The PDK used here is IHP SG13G2 with a modified .lib file: the timing, capacitance and power values were changed, while the .lef, .gds and wire RC files are unchanged. All results below are for the modified .lib, and differ from what the original PDK gives.

--- src/rtl/uart_loader_pkg.sv ---
// Shared types and constants for the UART word loader (byte receiver + frame assembler).
package uart_loader_pkg;

  localparam logic [1:0] SEL_INST  = 2'd3;
  localparam logic [1:0] SEL_MEM   = 2'd1;
  localparam logic [5:0] HDR_MAGIC = 6'b101000;

  typedef enum logic [2:0] {IDLE, START, DATA, PARITY, STOP} byteState_t;
  typedef enum logic [1:0] {HDR, HI, LO} asmState_t;

  // Clock divider for one oversample tick, rounded to nearest.
  function automatic int divFor(input int clkHz, input int baud, input int os);
    return (clkHz + (baud * os) / 2) / (baud * os);
  endfunction

endpackage

--- src/rtl/uart_rx_byte.sv ---
// Oversampling serial byte receiver: rx synchronizer, tick divider, bit FSM.
// UART_LOADER_PARITY_EN adds an even-parity bit between data and stop.
module uart_rx_byte
  import uart_loader_pkg::*;
#(
  parameter int CLK_HZ     = 50_000_000,
  parameter int BAUD       = 115_200,
  parameter int OVERSAMPLE = 16
) (
  input  logic       clk,
  input  logic       reset,
  input  logic       rx,
  output logic       byte_valid,
  output logic [7:0] byte_data,
  output logic       byte_err
);

  localparam int DIV   = divFor(CLK_HZ, BAUD, OVERSAMPLE);
  localparam int DIV_W = $clog2(DIV + 1);
  localparam int TW    = $clog2(OVERSAMPLE);
  localparam logic [DIV_W-1:0] DIV_LAST  = DIV_W'(DIV - 1);
  localparam logic [TW-1:0]    HALF_LAST = TW'(OVERSAMPLE / 2 - 1);
  localparam logic [TW-1:0]    BIT_LAST  = TW'(OVERSAMPLE - 1);

  byteState_t       state, stateNext;
  logic             sync0, sync1, rxPrev;
  logic [DIV_W-1:0] divCnt;
  logic [TW-1:0]    tickCnt;
  logic [2:0]       bitCnt;
  logic [7:0]       shiftReg;
  logic             tick, halfEnd, bitEnd;
  logic             sampleBit, stopOk, stopBad;
  logic             parErr;

  always_ff @(posedge clk or posedge reset) begin
    if (reset) begin
      sync0  <= 1'b1;
      sync1  <= 1'b1;
      rxPrev <= 1'b1;
      divCnt <= '0;
    end else begin
      sync0  <= rx;
      sync1  <= sync0;
      rxPrev <= sync1;
      divCnt <= (divCnt == DIV_LAST) ? '0 : divCnt + DIV_W'(1);
    end
  end

  assign tick    = (divCnt == DIV_LAST);
  assign halfEnd = tick && (tickCnt == HALF_LAST);
  assign bitEnd  = tick && (tickCnt == BIT_LAST);

  always_ff @(posedge clk or posedge reset) begin
    if (reset) state <= IDLE;
    else       state <= stateNext;
  end

  always_comb begin
    stateNext = state;
    case (state)
      IDLE:  if (rxPrev && !sync1) stateNext = START;
      START: if (halfEnd) stateNext = sync1 ? IDLE : DATA;
`ifdef UART_LOADER_PARITY_EN
      DATA:   if (bitEnd && bitCnt == 3'd7) stateNext = PARITY;
      PARITY: if (bitEnd) stateNext = STOP;
`else
      DATA:   if (bitEnd && bitCnt == 3'd7) stateNext = STOP;
`endif
      STOP:  if (bitEnd) stateNext = IDLE;
      default: stateNext = IDLE;
    endcase
  end

  always_comb begin
    sampleBit = (state == DATA) && bitEnd;
    stopOk    = (state == STOP) && bitEnd && sync1 && !parErr;
    stopBad   = (state == STOP) && bitEnd && !(sync1 && !parErr);
  end

  // Tick phase restarts on every state change so each bit is sampled mid-cell.
  always_ff @(posedge clk or posedge reset) begin
    if (reset) begin
      tickCnt    <= '0;
      bitCnt     <= '0;
      byte_valid <= 1'b0;
      byte_err   <= 1'b0;
    end else begin
      if (state == IDLE || state != stateNext || bitEnd) tickCnt <= '0;
      else if (tick)                                     tickCnt <= tickCnt + TW'(1);
      if (state != DATA) bitCnt <= '0;
      else if (bitEnd)   bitCnt <= bitCnt + 3'd1;
      byte_valid <= stopOk;
      byte_err   <= stopBad;
    end
  end

`ifdef UART_LOADER_PARITY_EN
  always_ff @(posedge clk or posedge reset) begin
    if (reset)                           parErr <= 1'b0;
    else if (state == PARITY && bitEnd)  parErr <= sync1 ^ (^shiftReg);
    else if (state == IDLE)              parErr <= 1'b0;
  end
`else
  assign parErr = 1'b0;
`endif

  always_ff @(posedge clk) begin
    if (sampleBit) shiftReg <= {sync1, shiftReg[7:1]};
  end

  assign byte_data = shiftReg;

endmodule

--- src/rtl/uart_word_loader.sv ---
// Assembles {header, hi, lo} serial frames into 16-bit load words for the datapath.
// Optional even parity per byte via UART_LOADER_PARITY_EN.
module uart_word_loader
  import uart_loader_pkg::*;
#(
  parameter int CLK_HZ       = 50_000_000,
  parameter int BAUD         = 115_200,
  parameter int OVERSAMPLE   = 16,
  parameter int TIMEOUT_BITS = 40
) (
  input  logic        clk,
  input  logic        reset,
  input  logic        rx,
  output logic        uart_en,
  output logic [1:0]  uart_sel,
  output logic [15:0] uart_data,
  output logic        busy,
  output logic        frame_err
);

  localparam int TO_CLKS = TIMEOUT_BITS * OVERSAMPLE * divFor(CLK_HZ, BAUD, OVERSAMPLE);
  localparam int TO_W    = $clog2(TO_CLKS + 1);
  localparam logic [TO_W-1:0] TO_LAST = TO_W'(TO_CLKS - 1);

  logic            byteValid, byteErr;
  logic [7:0]      byteData;
  asmState_t       state, stateNext;
  logic [TO_W-1:0] toCnt;
  logic            timeout, hdrMatch;
  logic            enNext, errNext, latchSel, latchHi;
  logic [1:0]      selHold;
  logic [7:0]      hiHold;

  uart_rx_byte #(
    .CLK_HZ    (CLK_HZ),
    .BAUD      (BAUD),
    .OVERSAMPLE(OVERSAMPLE)
  ) rxByte (
    .clk       (clk),
    .reset     (reset),
    .rx        (rx),
    .byte_valid(byteValid),
    .byte_data (byteData),
    .byte_err  (byteErr)
  );

  assign hdrMatch = (byteData[7:2] == HDR_MAGIC);
  assign timeout  = (state != HDR) && (toCnt == TO_LAST);
  assign busy     = (state != HDR);

  always_ff @(posedge clk or posedge reset) begin
    if (reset) state <= HDR;
    else       state <= stateNext;
  end

  always_comb begin
    stateNext = state;
    case (state)
      HDR: if (byteValid && hdrMatch) stateNext = HI;
      HI: begin
        if (byteErr || (timeout && !byteValid)) stateNext = HDR;
        else if (byteValid)                     stateNext = LO;
      end
      LO: if (byteErr || byteValid || timeout) stateNext = HDR;
      default: stateNext = HDR;
    endcase
  end

  always_comb begin
    enNext   = 1'b0;
    errNext  = 1'b0;
    latchSel = 1'b0;
    latchHi  = 1'b0;
    case (state)
      HDR: begin
        latchSel = byteValid && hdrMatch;
        errNext  = byteErr || (byteValid && !hdrMatch);
      end
      HI: begin
        latchHi = byteValid;
        errNext = byteErr || (timeout && !byteValid);
      end
      LO: begin
        enNext  = byteValid;
        errNext = byteErr || (timeout && !byteValid);
      end
      default: ;
    endcase
  end

  // Idle-time counter only runs mid-frame; any received byte restarts it.
  always_ff @(posedge clk or posedge reset) begin
    if (reset)                          toCnt <= '0;
    else if (state == HDR || byteValid) toCnt <= '0;
    else                                toCnt <= toCnt + TO_W'(1);
  end

  always_ff @(posedge clk) begin
    if (latchSel) selHold <= byteData[1:0];
    if (latchHi)  hiHold  <= byteData;
  end

  always_ff @(posedge clk or posedge reset) begin
    if (reset) begin
      uart_en   <= 1'b0;
      frame_err <= 1'b0;
      uart_sel  <= '0;
      uart_data <= '0;
    end else begin
      uart_en   <= enNext;
      frame_err <= errNext;
      if (enNext) begin
        uart_sel  <= selHold;
        uart_data <= {hiHold, byteData};
      end
    end
  end

endmodule

--- config.mk ---
export PLATFORM = ihp-sg13g2
export DESIGN_NAME = uart_word_loader
export DESIGN_NICKNAME = d
export VERILOG_FILES = /design/src/rtl/uart_loader_pkg.sv /design/src/rtl/uart_rx_byte.sv /design/src/rtl/uart_word_loader.sv
export SDC_FILE = /design/constraint.sdc
export NUM_CORES = 1
export LEC_CHECK = 0
export BUFFER_PORTS_ARGS = -buffer_cell sg13g2_buf_2
export CORE_MARGIN = 20
export CORE_UTILIZATION = 40
export CTS_CLUSTER_SIZE = 7
export DETAILED_ROUTE_END_ITERATION = 8
export LIB_FILES = /design/modified/sg13g2_stdcell_typ_1p20V_25C.lib
export SKIP_LAST_GASP = 1
export SYNTH_ARGS = -nofsm -noshare
export SYNTH_HDL_FRONTEND = slang
export SYNTH_SLANG_ARGS = --single-unit
--- constraint.sdc ---
create_clock -name clk -period 2 [get_ports clk]
set_input_delay 0.3 -clock clk [delete_from_list [all_inputs] [get_ports clk]]
set_output_delay 0.3 -clock clk [all_outputs]
set_load 0.02 [all_outputs]
--- ihp-sg13g2_excerpts/config.mk ---
# Some lines of ihp-sg13g2/config.mk
# A value set with ?= is a default, which the design's own settings replace.
export DONT_USE_CELLS += \
sg13g2_lgcp_1 \
sg13g2_sighold \
sg13g2_slgcp_1 \
sg13g2_dfrbp_2
export MIN_ROUTING_LAYER    ?= Metal2
export MAX_ROUTING_LAYER    ?= Metal5
--- ihp-sg13g2_excerpts/tech.lef ---
# Some lines of ihp-sg13g2/lef/sg13g2_tech.lef
LAYER Metal1
  TYPE ROUTING ;
  DIRECTION HORIZONTAL ;
  PITCH 0.42 ;
  WIDTH 0.16 ;
END Metal1
LAYER Metal2
  TYPE ROUTING ;
  DIRECTION VERTICAL ;
  PITCH 0.48 ;
  WIDTH 0.20 ;
END Metal2
LAYER Metal3
  TYPE ROUTING ;
  DIRECTION HORIZONTAL ;
  PITCH 0.42 ;
  WIDTH 0.20 ;
END Metal3
LAYER Metal4
  TYPE ROUTING ;
  DIRECTION VERTICAL ;
  PITCH 0.48 ;
  WIDTH 0.20 ;
END Metal4
LAYER Metal5
  TYPE ROUTING ;
  DIRECTION HORIZONTAL ;
  PITCH 0.42 ;
  WIDTH 0.20 ;
END Metal5
# Some lines of ihp-sg13g2/lef/sg13g2_stdcell.lef
SITE CoreSite
  CLASS CORE ;
  SIZE 0.48 BY 3.78 ;
END CoreSite
--- ihp-sg13g2_excerpts/setRC.tcl ---
# Some lines of ihp-sg13g2/setRC.tcl
# Resistance in kohm and capacitance in pF, per um of wire. Final timing uses extracted values instead.
set_layer_rc -layer Metal2 -resistance 2.53519E-03 -capacitance 1.69121E-04
set_layer_rc -layer Metal3 -resistance 1.54329E-03 -capacitance 1.82832E-04
set_layer_rc -layer Metal4 -resistance 6.31424E-04 -capacitance 1.66454E-04
set_layer_rc -layer Metal5 -resistance 6.84051E-04 -capacitance 8.57431E-05
set_wire_rc -signal -resistance 2.07259E-03 -capacitance 1.73072E-04
set_wire_rc -clock -resistance 2.48603E-03 -capacitance 1.44812E-04
--- ihp-sg13g2_excerpts/modified/cells.lib ---
/* modified .lib: these are not the original PDK's values */
/* An excerpt, not the whole library; the values are the modified ones that the flow read. It holds,
   for a selection of cell families, the type with the most instances after synthesis (run 1). Some
   cells of the worst setup path after layout (run 1) are included. Some of that path's arcs have
   their delay table, with only the index points near the path's slews and loads. Of an arc's
   conditions, only those that set its delay on the path are kept. The other tables are samples, cut
   to their first index points. Everything else is left out. */
/* /design/modified/sg13g2_stdcell_typ_1p20V_25C.lib (modified) */
library (sg13g2_stdcell_typ_1p20V_25C) {
  delay_model : table_lookup;
  capacitive_load_unit (1,pf);
  leakage_power_unit : "1pW";
  time_unit : "1ns";
  voltage_unit : "1V";
  nom_voltage : 1.2;
  power_lut_template (POWER_7x7ds1) {
    variable_1 : input_transition_time;
    variable_2 : total_output_net_capacitance;
  }
  lu_table_template (TIMING_DELAY_7x7ds1) {
    variable_1 : input_net_transition;
    variable_2 : total_output_net_capacitance;
  }
  power_lut_template (passive_POWER_7x1ds1) {
    variable_1 : input_transition_time;
  }
  cell (sg13g2_a21oi_1) {
    area : 9.072;
    cell_leakage_power : 81.2787;
    pin (Y) {
      direction : "output";
      function : "!((A1*A2)+B1)";
      timing () {
        related_pin : "A1";
        timing_sense : negative_unate;
        timing_type : combinational;
        cell_rise (TIMING_DELAY_7x7ds1) {
          index_1 ("0.0186, 0.0966");
          index_2 ("0.001, 0.0234");
          values ( \
            "0.0708344, 0.269842", \
            "0.109698, 0.318855" \
          );
        }
      }
    }
    pin (A1) {
      direction : "input";
      capacitance : 0.00437018;
    }
    pin (A2) {
      direction : "input";
      capacitance : 0.00442176;
    }
    pin (B1) {
      direction : "input";
      capacitance : 0.00417352;
    }
  }
  cell (sg13g2_and4_1) {
    area : 14.5152;
    cell_leakage_power : 182.291;
    pin (X) {
      direction : "output";
      function : "(A*B*C*D)";
      timing () {
        related_pin : "A";
        timing_sense : positive_unate;
        timing_type : combinational;
        cell_rise (TIMING_DELAY_7x7ds1) {
          index_1 ("0.0186, 0.0966");
          index_2 ("0.001, 0.0234, 0.039");
          values ( \
            "0.125161, 0.216315, 0.26644", \
            "0.158246, 0.250154, 0.30019" \
          );
        }
      }
    }
    pin (A) {
      direction : "input";
      capacitance : 0.00350726;
    }
    pin (B) {
      direction : "input";
      capacitance : 0.00369377;
    }
    pin (C) {
      direction : "input";
      capacitance : 0.00368696;
    }
    pin (D) {
      direction : "input";
      capacitance : 0.00369874;
    }
  }
  cell (sg13g2_buf_2) {
    area : 9.072;
    cell_leakage_power : 110.742;
    pin (X) {
      direction : "output";
      function : "A";
      timing () {
        related_pin : "A";
        timing_sense : positive_unate;
        timing_type : combinational;
        cell_rise (TIMING_DELAY_7x7ds1) {
          index_1 ("0.0186, 0.0966");
          index_2 ("0.001, 0.0468, 0.078");
          values ( \
            "0.0655999, 0.147656, 0.198861", \
            "0.109405, 0.192726, 0.243875" \
          );
        }
      }
    }
    pin (A) {
      direction : "input";
      capacitance : 0.00369316;
    }
  }
  cell (sg13g2_dfrbpq_1) {
    area : 48.9888;
    cell_leakage_power : 622.83;
    pin (Q) {
      direction : "output";
      function : "IQ";
      timing () {
        related_pin : "CLK";
        timing_sense : non_unate;
        timing_type : rising_edge;
        cell_fall (TIMING_DELAY_7x7ds1) {
          index_1 ("0.0186, 0.0966");
          index_2 ("0.001, 0.0234, 0.039, 0.0648");
          values ( \
            "0.178971, 0.242577, 0.282728, 0.348996", \
            "0.222597, 0.286349, 0.326659, 0.392893" \
          );
        }
      }
    }
    pin (CLK) {
      direction : "input";
      capacitance : 0.00299125;
      internal_power () {
        rise_power (passive_POWER_7x1ds1) {
          index_1 ("0.0186, 0.0966, 0.174");
          values ( \
            "0.0173435, 0.016737, 0.0167784" \
          );
        }
      }
    }
    pin (D) {
      direction : "input";
      capacitance : 0.00153319;
    }
    pin (RESET_B) {
      direction : "input";
      capacitance : 0.00549359;
    }
    ff (IQ,IQN) {
      clear : "RESET_B'";
      clocked_on : "CLK";
      next_state : "D";
    }
  }
  cell (sg13g2_inv_1) {
    area : 5.4432;
    cell_leakage_power : 56.7029;
    pin (Y) {
      direction : "output";
      function : "!(A)";
      timing () {
        related_pin : "A";
        timing_sense : negative_unate;
        timing_type : combinational;
        cell_rise (TIMING_DELAY_7x7ds1) {
          index_1 ("0.0186, 0.0966, 0.174");
          index_2 ("0.001, 0.0234, 0.039");
          values ( \
            "0.0224155, 0.0925376, 0.139669", \
            "0.0434184, 0.138843, 0.187853", \
            "0.0539106, 0.175523, 0.230248" \
          );
        }
      }
    }
    pin (A) {
      direction : "input";
      capacitance : 0.00392841;
    }
  }
  cell (sg13g2_mux2_1) {
    area : 18.144;
    cell_leakage_power : 169.974;
    pin (X) {
      direction : "output";
      function : "(!S*A0)+(S*A1)";
      timing () {
        related_pin : "S";
        timing_sense : negative_unate;
        timing_type : combinational;
        when : "(A0 * !A1)";
        cell_rise (TIMING_DELAY_7x7ds1) {
          index_1 ("0.0966, 0.174, 0.3294, 0.6408");
          index_2 ("0.001, 0.0234, 0.039");
          values ( \
            "0.129511, 0.189842, 0.227858", \
            "0.147529, 0.207837, 0.245785", \
            "0.173102, 0.233466, 0.271468", \
            "0.208466, 0.269037, 0.307044" \
          );
        }
      }
      internal_power () {
        related_pin : "S";
        rise_power (POWER_7x7ds1) {
          index_1 ("0.0186, 0.0966, 0.174");
          index_2 ("0.001, 0.0234, 0.039");
          values ( \
            "0.0087137, 0.00907908, 0.00910548", \
            "0.00862601, 0.00897286, 0.00902892", \
            "0.00859606, 0.00887494, 0.00893408" \
          );
        }
      }
    }
    pin (A0) {
      direction : "input";
      capacitance : 0.00275274;
    }
    pin (A1) {
      direction : "input";
      capacitance : 0.00285576;
    }
    pin (S) {
      direction : "input";
      capacitance : 0.00499981;
    }
  }
  cell (sg13g2_nand2b_1) {
    area : 9.072;
    pin (Y) {
      direction : "output";
      function : "!(!A_N*B)";
      timing () {
        related_pin : "B";
        timing_sense : negative_unate;
        timing_type : combinational;
        cell_fall (TIMING_DELAY_7x7ds1) {
          index_1 ("0.174, 0.3294");
          index_2 ("0.039, 0.0648");
          values ( \
            "0.226903, 0.318291", \
            "0.277296, 0.375085" \
          );
        }
      }
    }
    pin (A_N) {
      direction : "input";
      capacitance : 0.00251124;
    }
    pin (B) {
      direction : "input";
      capacitance : 0.00338841;
    }
  }
  cell (sg13g2_nand3_1) {
    area : 9.072;
    cell_leakage_power : 54.0546;
    pin (Y) {
      direction : "output";
      function : "!(A*B*C)";
    }
    pin (A) {
      direction : "input";
      capacitance : 0.00322534;
    }
    pin (B) {
      direction : "input";
      capacitance : 0.00337063;
    }
    pin (C) {
      direction : "input";
      capacitance : 0.00333667;
    }
  }
  cell (sg13g2_nor2_1) {
    area : 7.2576;
    cell_leakage_power : 55.5587;
    pin (Y) {
      direction : "output";
      function : "!(A+B)";
      internal_power () {
        related_pin : "B";
        rise_power (POWER_7x7ds1) {
          index_1 ("0.0186, 0.0966");
          index_2 ("0.001, 0.0234, 0.039");
          values ( \
            "0.0027482, 0.00326222, 0.00326531", \
            "0.00264557, 0.00295059, 0.00299429" \
          );
        }
      }
    }
    pin (A) {
      direction : "input";
      capacitance : 0.003588;
    }
    pin (B) {
      direction : "input";
      capacitance : 0.00344449;
    }
  }
  cell (sg13g2_nor4_2) {
    area : 21.7728;
    pin (Y) {
      direction : "output";
      function : "!(A+B+C+D)";
      timing () {
        related_pin : "B";
        timing_sense : negative_unate;
        timing_type : combinational;
        cell_rise (TIMING_DELAY_7x7ds1) {
          index_1 ("0.0966, 0.174");
          index_2 ("0.001, 0.0468");
          values ( \
            "0.16208, 0.501727", \
            "0.182389, 0.527845" \
          );
        }
      }
    }
    pin (A) {
      direction : "input";
      capacitance : 0.00679548;
    }
    pin (B) {
      direction : "input";
      capacitance : 0.00674625;
    }
    pin (C) {
      direction : "input";
      capacitance : 0.00669303;
    }
    pin (D) {
      direction : "input";
      capacitance : 0.00653008;
    }
  }
  cell (sg13g2_o21ai_1) {
    area : 9.072;
    cell_leakage_power : 138.038;
    pin (Y) {
      direction : "output";
      function : "!((A1+A2)*B1)";
      timing () {
        related_pin : "A1";
        timing_sense : negative_unate;
        timing_type : combinational;
        cell_rise (TIMING_DELAY_7x7ds1) {
          index_1 ("0.0186, 0.0966");
          index_2 ("0.001, 0.0234");
          values ( \
            "0.0782046, 0.261644", \
            "0.111558, 0.299557" \
          );
        }
      }
    }
    pin (A1) {
      direction : "input";
      capacitance : 0.00424815;
    }
    pin (A2) {
      direction : "input";
      capacitance : 0.00420916;
    }
    pin (B1) {
      direction : "input";
      capacitance : 0.00404413;
    }
  }
  cell (sg13g2_or3_1) {
    area : 12.7008;
    cell_leakage_power : 134.115;
    pin (X) {
      direction : "output";
      function : "(A+B+C)";
      timing () {
        related_pin : "A";
        timing_sense : positive_unate;
        timing_type : combinational;
        cell_rise (TIMING_DELAY_7x7ds1) {
          index_1 ("0.0186, 0.0966");
          index_2 ("0.001, 0.0234");
          values ( \
            "0.0561641, 0.115011", \
            "0.0917345, 0.150925" \
          );
        }
      }
    }
    pin (A) {
      direction : "input";
      capacitance : 0.00264611;
    }
    pin (B) {
      direction : "input";
      capacitance : 0.00257818;
    }
    pin (C) {
      direction : "input";
      capacitance : 0.00245114;
    }
  }
  cell (sg13g2_tiehi) {
    area : 7.2576;
    cell_leakage_power : 60.3887;
    pin (L_HI) {
      direction : "output";
      function : "1";
    }
  }
  cell (sg13g2_xnor2_1) {
    area : 14.5152;
    cell_leakage_power : 149.971;
    pin (Y) {
      direction : "output";
      function : "!(A^B)";
      timing () {
        related_pin : "A";
        timing_sense : non_unate;
        timing_type : combinational;
        cell_rise (TIMING_DELAY_7x7ds1) {
          index_1 ("0.0186, 0.0966");
          index_2 ("0.001, 0.0234");
          values ( \
            "0.0549401, 0.188279", \
            "0.0827572, 0.220769" \
          );
        }
      }
    }
    pin (A) {
      direction : "input";
      capacitance : 0.00562179;
    }
    pin (B) {
      direction : "input";
      capacitance : 0.00508831;
    }
  }
}
The following results are with the modified .lib, not the original.
* Use of the excerpt's cells after synthesis (run 1)
** Cells by type
- dfrbpq_1 :: number 75, total area 3674.2 µm²
- mux2_1 :: number 38, total area 689.5 µm²
- nor2_1 :: number 25, total area 181.4 µm²
- o21ai_1 :: number 16, total area 145.2 µm²
- inv_1 :: number 14, total area 76.2 µm²
- nand3_1 :: number 11, total area 99.8 µm²
- xnor2_1 :: number 10, total area 145.2 µm²
- a21oi_1 :: number 9, total area 81.6 µm²
- nand2b_1 :: number 7, total area 63.5 µm²
- and4_1 :: number 4, total area 58.1 µm²
- or3_1 :: number 4, total area 50.8 µm²
- buf_2 :: number 3, total area 27.2 µm²
- nor4_2 :: number 2, total area 43.5 µm²
- tiehi :: number 1, total area 7.3 µm²
- other types (17) :: number 56, total area 605.9 µm²
- all cells :: number 275, total area 5949.3 µm²

* Cell delays on the worst setup path of the routed design (run 1)
Extracted parasitics: loads include the wires, and delays are computed at the effective capacitance, not at the whole load.
** Launch
- Kind :: reg-to-reg
- Clock arrival at the launching flip-flop :: 0.4628 ns
** Arc by arc
- dfrbpq_1 :: pins CLK -> Q, transitions rise -> fall, wire delay to the input 0.0000 ns, input slew 0.0453 ns, fanout 6, load 0.0286 pF, cell delay 0.2706 ns, arrival at the output 0.7334 ns
- nand2b_2 :: pins A_N -> Y, transitions fall -> fall, wire delay to the input 0.0003 ns, input slew 0.1082 ns, fanout 8, load 0.0481 pF, cell delay 0.1977 ns, arrival at the output 0.9315 ns
- nor4_2 :: pins B -> Y, transitions fall -> rise, wire delay to the input 0.0013 ns, input slew 0.1346 ns, fanout 4, load 0.0208 pF, cell delay 0.3204 ns, arrival at the output 1.2532 ns
- nand2b_1 :: pins B -> Y, transitions rise -> fall, wire delay to the input 0.0002 ns, input slew 0.2826 ns, fanout 8, load 0.0533 pF, cell delay 0.3144 ns, arrival at the output 1.5677 ns
- mux2_1 :: pins S -> X, transitions fall -> rise, wire delay to the input 0.0016 ns, input slew 0.2791 ns, fanout 1, load 0.0036 pF, cell delay 0.1720 ns, arrival at the output 1.7413 ns
** End of the path
- Arrival :: 1.7413 ns
- Data required time :: 2.3254 ns
- Slack :: 0.5841 ns

The following results are with the modified .lib, not the original.
==> metrics.md, run 1 <==
| Metric | Value |
|---|---|
| Hold_ws | `0.230 ns` |
| Type of origin of the critical path | `flop` |
| Area of the multi-input gates | `2140 µm²` |
| Fill count | `798` |
| Synth top cells by count | `75 x dfrbpq_1, 38 x mux2_1, 25 x nor2_1, 16 x o21ai_1, 14 x inv_1` |
| Synth-to-Final Area Change | `14.6%` |
| Ant. Diodes | `0` |
| CP Buf/Inv Count | `0` |
| Initial antenna violation count | `0` |
| Pins over their fanout limit | `1` |
| Final Max Tran Viols | `0` |
| Syn. warnings | `1` |
| CP arrival | `1.74 ns` |
| Initial Utilization | `41.8%` |
| Worst Clk Skew | `0.00569 ns` |
| Final hold viol count | `0` |
| Reg area | `3670 µm²` |
| Hpwl dp | `5.95 mm` |
| DRT Metal2 WL | `4.58 mm` |
| Total Power | `0.00443 W` |
| I/O pins | `24` |
| Number of synthesized register bits | `75` |
| DRC viols | `0` |
| Failing checks | `max-fanout violations` |
| Detail-routed via count per cell | `5.99` |
| Crit share post-route | `70.8%` |
| Worst skew pair latency | `0.46 ns` |
| Setup TNS | `0 ns` |
| Cell row count | `31` |
| Die ar. | `26200 µm²` |
| Proportion of synthesized chip area in sequential cells | `61.8%` |
| Die width | `162 µm` |
| IO buf count | `23` |
| R2R Path End | `rxByte.byte_data[2]` |
| Cells after Synth | `275` |
| WL/cell | `23.4 µm` |
| Fmax | `0.706 GHz` |
| Fin crit period | `1.42 ns` |
| Synth unique cells | `31` |
| N_taps | `0` |
| DR pass1 iterations | `4` |
| Top Family by Delay on Critical Path | `simple AND/OR/NAND/NOR gates` |
| First DRT Iteration DRCs | `62` |
| Die H | `162 µm` |
| Root buffer cell | `buf_4` |
| Cell types occupying the most area after synthesis | `dfrbpq_1 62%, mux2_1 12%, nor2_1 3.0%` |
| Crit path max fanout | `8` |
| Routability cong. | `0.463` |
| RSZ-0062 raised after global routing | `false` |
| Synthesized area per cell | `21.6 µm²` |
| Drt total wl | `8.19 mm` |
| TritonCTS clock tree | `built` |
| H-tree levels | `4` |
| Final setup fails | `0` |
| Flop-to-flop setup slack | `0.58 ns` |
| Reg clk slew, reported paths | `0.05 ns` |
| First-pass GRT wire length | `13.3 mm` |
| Count leader, synth | `dfrbpq_1` |
| Total CTS buffers | `17` |
| Final net count | `350` |
| Top_reg_cell synth | `dfrbpq_1` |
| Hold Crit Class | `reg2reg` |
| Cts repair resizes | `0` |
| R2R depth | `4` |
| Leakage | `513 nW` |
| Normalized max-slew margin | `86.4%` |
| Vias in the first global route | `2213` |
| Area after DPL | `6370 µm²` |
| Synth area leader | `dfrbpq_1` |
| Vias | `2095` |
| Peak supply drop | `10.7 mV` |
| Synthesized area | `5950 µm²` |
| Slew of the pin with the lowest slew margin | `0.340 ns` |
| Worst Setup Path Type | `reg2reg` |
| Fin cells | `350` |
| Slowest CP cell | `nor4_2` |
| Worst Hold End | `rxByte.sync1` |
| PD cells | `651 nW/µm²` |
| Core box area | `14200 µm²` |
| DR WL Metal4 | `193 µm` |
| Hold path depth | `0` |
| Clk sinks | `75` |
| Share of cells above drive strength 1 | `13.1%` |
| Final instance area | `6820 µm²` |
| Max-cap viol count | `0` |
| GR Util All Layers | `4.51%` |
| Req. time, crit path | `2.33 ns` |
| Placed cell count | `327` |
| Largest net degree at the start of global routing | `17` |
| Synth top area share | `61.8%` |
| Overflow after GRT | `0` |
| Antenna Violating Nets Remaining | `0` |
| Metal3 wire length | `3.42 mm` |
| Deepest clock path buffer count | `2` |
| Crit Reg-Reg Startpoint | `rxByte.divCnt[2]` |
| Largest stage delay on the critical path | `0.32 ns` |
| Worst Min Path Start | `rxByte.sync0` |
| Outcome | `complete, but fails checks` |
| Critical path cell sequence | `nand2b_2 > nor4_2 > nand2b_1 > mux2_1` |
| Worst setup EP type | `flop` |
final cells by class:
class,count,area share [%]
sequential,75,53.9
tie,18,1.92
timing repair buffer,42,5.46
multi-input combinational,179,31.3
inverter,14,1.12
clock buffer,22,6.28
registers in the layout, summed over array words and instances (netlist names):
name and cells:
rxByte.byte_valid 1, rxByte.tickCnt 4, selHold 2, toCnt 15
uart_data 16, rxByte.byte_data 8, uart_sel 2, rxByte.bitCnt 3
state 2, uart_en 1, rxByte.sync0 1, hiHold 8
rxByte.byte_err 1, rxByte.rxPrev 1, rxByte.divCnt 5, rxByte.state 3
frame_err 1, rxByte.sync1 1
per-stage QoR:
stage	worst slack [ns]	util (%)
finish	0.584	47.9
global route	0.495	47.9
CTS	0.564	47.9
detailed placement	0.583	44.8
global placement	0.633	44.8
floorplan	0.250	-
layout by cell type, fill, tap and decap left out:
cell            n
buf_4           1
a22oi_1         2
nor4_2          2
nand2_2         1
and4_1          4
or3_1           4
o21ai_1        16
nand3b_1        1
nor4_1          5
buf_1          22
and3_1          2
buf_8          17
dlygate4sd3_1   1
and2_1          3
nand2_1         9
nor2_1         25
tiehi          18
mux2_1         38
a21o_1          1
inv_1          14
nand2b_1        7
xnor2_1        10
or4_1           2
nand2b_2        2
nor3_1          4
nand3_1        11
a21oi_1         9
xor2_1          9
nand4_1         7
or2_1           1
dfrbpq_1       75
nor2b_1         4
buf_2          23
logic make-up (layout without fill, tap and decap cells):
kind of cell / Yosys count / after routing / synth area share [%]
buffers and inverters: 20 / 78 / 2.23
flip-flops: 75 / 75 / 61.8
AND/OR/NAND/NOR: 94 / 94 / 15.3
other: 1 / 18 / 0.122
multiplexers: 38 / 38 / 11.6
AO/OA/AOI/OAI: 28 / 28 / 4.39
XOR/XNOR: 19 / 19 / 4.64
report_power, final:
group	internal, W	switching [W]
clock network	0.000805	0.000446
logic	0.00000902	0.0000226
registers	0.00315	0.000000953
total	0.00396	0.000470
worst max path at each step:
stage / endpoint / slack, ns / cells past startpoint / from
2_1_floorplan: frame_err / 0.25 / 1 / reset
3_3_place_gp: rxByte.byte_data[3] / 0.63 / 4 / rxByte.divCnt[2]
3_5_place_dp: rxByte.byte_data[2] / 0.58 / 4 / rxByte.divCnt[2]
4_1_cts: rxByte.byte_data[2] / 0.56 / 4 / rxByte.divCnt[2]
5_1_grt: rxByte.byte_data[2] / 0.49 / 4 / rxByte.divCnt[2]
6_report: rxByte.byte_data[2] / 0.58 / 4 / rxByte.divCnt[2]
metal layers:
metal	vias up	share of wire (%)	track usage, %
Metal5	-	0	0
Metal4	0	2.4	0
Metal3	34	42	6.67
Metal2	911	56	12.0
Metal1	1150	-	-
what timing repair did:
item	in CTS	in global routing
hold endpoints to repair	1	0
hold buffers	1	0
setup buffers	0	0
(Power assumes the default switching activity.)
==> run 2: changes to the inputs <==
- clock period: 2 -> 1.33 ns (I/O delays scaled with it)
The following results are with the modified .lib, not the original.
==> metrics.md, run 2 (same netlist as run 1, synthesis figures left out) <==
| Metric | Value |
|---|---|
| Outcome | `complete, but fails checks` |
| Failing checks | `max-fanout violations` |
| Metal3 wire length | `3.56 mm (+4.0%)` |
| Fill count | `792 (-0.75%)` |
| Routability cong. | `0.472 (+2.0%)` |
| Regs by FF count | `uart_data: 16 flops, toCnt: 15 flops` |
| Crit path max fanout | `7 (-1)` |
| DR WL Metal4 | `42 µm (-78%)` |
| First-pass GRT wire length | `13.7 mm (+2.8%)` |
| Pins over their fanout limit | `1 (unchanged)` |
| R2R depth | `4 (unchanged)` |
| Vias in the first global route | `2195 (-0.81%)` |
| GR Util All Layers | `4.62% (+0.11 points)` |
| DR pass1 iterations | `3 (-1)` |
| Vias | `2102 (+0.33%)` |
| Util after Layout | `48.8% (+0.92 points)` |
| PD cells | `959 nW/µm² (+47%)` |
| Slew of the pin with the lowest slew margin | `0.286 ns (-0.0540 ns)` |
| N_taps | `0 (unchanged)` |
| CP arrival | `1.02 ns (-0.72 ns)` |
| Most frequent cells in the layout | `75 x dfrbpq_1, 38 x mux2_1, 26 x buf_1, 25 x nor2_1, 25 x buf_2` |
| Worst setup EP type | `output port` |
| Detail-routed via count per cell | `5.82 (-2.7%)` |
| TritonCTS clock tree | `built` |
| Largest Register | `uart_data` |
| Overflow after GRT | `0 (unchanged)` |
| Reg clk slew, reported paths | `0.05 ns (about the same)` |
| Fin crit period | `1.22 ns` |
| DRC viols | `0 (unchanged)` |
| Share of cells above drive strength 1 | `15.0% (+1.8 points)` |
| Commonest non-fill, non-tap cell in the layout | `dfrbpq_1` |
| Final setup fails | `0 (unchanged)` |
| Slowest CP cell | `dfrbpq_1` |
| H-tree levels | `4 (unchanged)` |
| Die ar. | `26200 µm² (unchanged)` |
| Type of origin of the critical path | `flop` |
| Core box area | `14200 µm² (unchanged)` |
| Leakage | `505 nW (-1.7%)` |
| Antenna Violating Nets Remaining | `0 (unchanged)` |
| Root buffer cell | `buf_4` |
| Worst Clk Skew | `0.00518 ns (-0.000510 ns)` |
| Final instance area | `6950 µm² (+1.9%)` |
| I/O pins | `24 (unchanged)` |
| Hold Crit Class | `in2async` |
| Initial Utilization | `41.8% (unchanged)` |
| Critical path cell sequence | `or2_1 > buf_2` |
| Largest stage delay on the critical path | `0.30 ns (-0.02 ns)` |
| Worst skew pair latency | `0.46 ns (about the same)` |
| Final hold viol count | `0 (unchanged)` |
| Final Max Tran Viols | `0 (unchanged)` |
| Initial antenna violation count | `0 (unchanged)` |
| Req. time, crit path | `1.13 ns (-1.20 ns)` |
| WL/cell | `22.9 µm (-2.0%)` |
| Max-cap viol count | `0 (unchanged)` |
| Ant. Diodes | `0 (unchanged)` |
| Crit share post-route | `91.9%` |
| Worst Setup Path Type | `reg2out` |
| Area after DPL | `6470 µm² (+1.5%)` |
| Peak supply drop | `14.7 mV (+37%)` |
| Total Power | `0.00666 W (+50%)` |
| Largest net degree at the start of global routing | `17 (unchanged)` |
| Worst setup margin | `0.107 ns (-0.477 ns)` |
| Setup TNS | `0 ns (unchanged)` |
| Total CTS buffers | `17 (unchanged)` |
| Final net count | `361 (+3.1%)` |
| Die H | `162 µm (unchanged)` |
| Drt total wl | `8.28 mm (+1.0%)` |
| First DRT Iteration DRCs | `57 (-8.1%)` |
| Normalized max-slew margin | `88.6% (+2.2 points)` |
| Hpwl dp | `6.00 mm (+0.74%)` |
| RSZ-0062 raised after global routing | `false` |
| Synth-to-Final Area Change | `16.8%` |
| Clk sinks | `75 (unchanged)` |
| IO buf count | `23 (unchanged)` |
| Max reg flops | `16 (unchanged)` |
| Fmax | `0.818 GHz` |
| Cell row count | `31 (unchanged)` |
| Pre-CTS setup slack | `0.108 ns (-0.476 ns)` |
| Deepest clock path buffer count | `2 (unchanged)` |
| DRT Metal2 WL | `4.68 mm (+2.1%)` |
| Die width | `162 µm (unchanged)` |
## run 2: cell type report
class / instances / area (µm²) / area share, %
Sequential cell: 75 / 3670 / 52.9
Multi-Input combinational cell: 179 / 2140 / 30.7
Timing Repair Buffer: 53 / 501 / 7.21
Tie cell: 18 / 131 / 1.88
Inverter: 14 / 78.0 / 1.12
Clock buffer: 22 / 428 / 6.16
## run 2: routing by layer
metal / vias to the layer above / share of wire [%] / GRT usage (%)
Metal4: 0 / 0.51 / 0
Metal5: - / 0 / 0
Metal3: 16 / 43 / 7.21
Metal2: 906 / 56 / 11.8
Metal1: 1180 / - / -
## run 2: what timing repair did
action | in CTS | in global routing
hold buffers | 1 | 0
setup buffers | 0 | 3
endpoints found under the setup margin | 0 | 1
endpoints found under the hold margin | 1 | 0
gates resized for setup | 0 | 0
## run 2: metrics by stage
stage | cells | hold WS (ns)
2_1_floorplan | 292 | 0.214
3_3_place_gp | 335 | 0.221
3_5_place_dp | 335 | 0.218
4_1_cts | 358 | 0.0973
5_1_grt | 361 | 0.0899
6_report | 361 | 0.105
## run 2: path summary, 6_finish.rpt
path / slack (ns) / from / endpoint
max in group asynchronous: 0.82 / reset / rxByte.state[2]
setup reg to reg: 0.11 / rxByte.divCnt[4] / rxByte.state[1]
setup / recovery: 0.11 / state[1] / busy
min in group clk: 0.24 / rxByte.sync0 / rxByte.sync1
hold / removal: 0.10 / reset / rxByte.divCnt[2]
hold reg to reg: 0.24 / rxByte.sync0 / rxByte.sync1
## run 2: report_power, final
part / internal [W] / total [W] / switching [W]
Sequential: 0.00474 / 0.00474 / 0.00000165
Clock: 0.00121 / 0.00187 / 0.000663
Combinational: 0.0000176 / 0.0000521 / 0.0000345
Total: 0.00596 / 0.00666 / 0.000699
## run 2: critical path: cells and delay by family, from the launching register on
family        cells  cell delay [ns]
buf+inv           1             0.13
simple gates      1             0.13
flops             1             0.30
==> run 3: changes to the inputs <==
- CORE_MARGIN: 20 -> 24
The following results are with the modified .lib, not the original.
==> metrics.md, run 3 (same netlist as run 1, synthesis figures left out) <==
| Metric | Value |
|---|---|
| Leakage | `508 nW (+0.64%)` |
| Outcome | `complete, but fails checks` |
| Total CTS buffers | `17 (unchanged)` |
| Slew of the pin with the lowest slew margin | `0.311 ns (+0.0247 ns)` |
| Pins over their fanout limit | `1 (unchanged)` |
| TritonCTS clock tree | `built` |
| DR pass1 iterations | `4 (+1)` |
| Antenna Violating Nets Remaining | `0 (unchanged)` |
| Routability cong. | `0.482 (+2.1%)` |
| Normalized max-slew margin | `87.6% (-0.98 points)` |
| Vias | `2095 (-0.33%)` |
| N_taps | `0 (unchanged)` |
| GR Util All Layers | `4.00% (-0.62 points)` |
| Die H | `170 µm (+4.9%)` |
| Fin crit period | `1.19 ns (-0.0323 ns)` |
| WL/cell | `22.1 µm (-3.6%)` |
| Detail-routed via count per cell | `5.85 (+0.50%)` |
| Max-cap viol count | `0 (unchanged)` |
| Hold_ws | `0.0614 ns (-0.0436 ns)` |
| CP arrival | `1.49 ns (+0.47 ns)` |
| Flop-to-flop setup slack | `0.14 ns (+0.03 ns)` |
| Worst Clk Skew | `0.00625 ns (+0.00107 ns)` |
| Setup TNS | `0 ns (unchanged)` |
| Peak supply drop | `11.5 mV (-22%)` |
| Final net count | `358 (-0.83%)` |
| Synth-to-Final Area Change | `15.8%` |
| Deepest clock path buffer count | `2 (unchanged)` |
| Crit path max fanout | `6 (-1)` |
| Final hold viol count | `0 (unchanged)` |
| Overflow after GRT | `0 (unchanged)` |
| I/O pins | `24 (unchanged)` |
| Commonest non-fill, non-tap cell in the layout | `dfrbpq_1` |
| PD cells | `967 nW/µm² (+0.85%)` |
| Reg clk slew, reported paths | `0.04 ns (about the same)` |
| Failing checks | `max-fanout violations` |
| Hold Crit Class | `in2async` |
| H-tree levels | `4 (unchanged)` |
| Post-CTS Setup Inserts | `0 (unchanged)` |
| Initial Utilization | `41.6% (-0.16 points)` |
| Core box area | `14300 µm² (+0.40%)` |
| Worst setup path end | `rxByte.bitCnt[2]` |
| Worst Setup Path Type | `reg2reg` |
| Pre-CTS setup slack | `0.142 ns (+0.0345 ns)` |
| Final setup fails | `0 (unchanged)` |
| Type of origin of the critical path | `flop` |
| Crit path from | `rxByte.divCnt[4]` |
| CP Buf/Inv Count | `1 (unchanged)` |
| Initial antenna violation count | `0 (unchanged)` |
| Regs by FF count | `uart_data: 16 flops, toCnt: 15 flops` |
| Slowest CP cell | `dfrbpq_1` |
| Area after DPL | `6440 µm² (-0.39%)` |
| Root buffer cell | `buf_4` |
| Crit share post-route | `89.5% (-2.4 points)` |
| Fill count | `808 (+2.0%)` |
| Crit Reg-Reg Startpoint | `rxByte.divCnt[4]` |
| R2R Path End | `rxByte.bitCnt[2]` |
| Top Family by Delay on Critical Path | `simple AND/OR/NAND/NOR gates` |
| Clk sinks | `75 (unchanged)` |
| Max reg flops | `16 (unchanged)` |
| Worst skew pair latency | `0.47 ns (about the same)` |
| Most frequent cells in the layout | `74 x dfrbpq_1, 38 x mux2_1, 26 x buf_1, 25 x nor2_1, 25 x buf_2` |
| Ant. Diodes | `0 (unchanged)` |
| Cell row count | `31 (unchanged)` |
| Die width | `170 µm (+4.9%)` |
| First-pass GRT wire length | `13.0 mm (-4.8%)` |
| Final instance area | `6890 µm² (-0.86%)` |
| IO buf count | `23 (unchanged)` |
| Worst setup EP type | `flop` |
| Hpwl dp | `5.95 mm (-0.72%)` |
| Final Max Tran Viols | `0 (unchanged)` |
| First DRT Iteration DRCs | `66 (+16%)` |
| R2R depth | `5 (+1)` |
| Die ar. | `28900 µm² (+10%)` |
| Number of cells on the critical path | `5 (+3)` |
| Vias in the first global route | `2213 (+0.82%)` |
| Drt total wl | `7.91 mm (-4.4%)` |
| Worst setup margin | `0.139 ns (+0.0323 ns)` |
| Largest stage delay on the critical path | `0.26 ns (-0.04 ns)` |
| Largest net degree at the start of global routing | `17 (unchanged)` |
| Critical path cell sequence | `nand2b_2 > buf_1 > or4_1 > or3_1 > a21oi_1` |
| RSZ-0062 raised after global routing | `false` |
| Req. time, crit path | `1.63 ns (+0.50 ns)` |
| Largest Register | `uart_data` |
| Share of cells above drive strength 1 | `14.5% (-0.43 points)` |
| DRC viols | `0 (unchanged)` |
| Fmax | `0.840 GHz (+2.7%)` |
[run 3: cell count changes in the layout (fill, tap and decap cells not counted), sizes merged]
cell	previous run	this run
buf	74	71
[run 3: metrics by stage]
| stage | std cells | utilization [%] | total power, W |
|---|---|---|---|
| after floorplan | 292 | - | 0.00483 |
| after global placement | 335 | 45.1 | 0.00485 |
| after detailed placement | 335 | 45.1 | 0.00485 |
| after CTS | 358 | 48.2 | 0.00670 |
| after global routing | 358 | 48.2 | 0.00679 |
| final | 358 | 48.2 | 0.00666 |
[run 3: cell type report]
cell class | count | area, µm² | share of cell area, %
tie cells | 18 | 131 | 1.90
clock buffers | 22 | 428 | 6.22
repair buffers | 50 | 439 | 6.38
flip-flops and latches | 75 | 3680 | 53.4
multi-input cells | 179 | 2140 | 31.0
inverters | 14 | 78.0 | 1.13
[run 3: power by group]
group	internal [W]	switching, W
Sequential	0.00474	0.00000145
Clock	0.00121	0.000664
Combinational	0.0000139	0.0000335
Total	0.00596	0.000699
[run 3: worst min-delay path by stage]
stage          slack (ns)         start                end  depth (start not counted)
2_1_floorplan        0.21  rxByte.sync0       rxByte.sync1                          0
3_3_place_gp         0.22  rxByte.sync0       rxByte.sync1                          0
3_5_place_dp         0.22  rxByte.sync0       rxByte.sync1                          0
4_1_cts              0.06         reset  rxByte.tickCnt[2]                          2
5_1_grt              0.05         reset  rxByte.tickCnt[2]                          2
6_report             0.06         reset  rxByte.tickCnt[2]                          2
[run 3: timing repair]
| item | CTS | global route |
|---|---|---|
| resized for setup | 0 | 1 |
| endpoints found under the setup margin | 0 | 1 |
| hold buffers | 1 | 0 |
| hold endpoints to repair | 1 | 0 |
[run 3: metal layers]
layer	routed length, µm	GRT usage [%]	up-vias
Metal3	3450	6.62	15
Metal5	0	0	-
Metal1	-	-	1163
Metal2	4420	9.69	917
Metal4	40	0	0
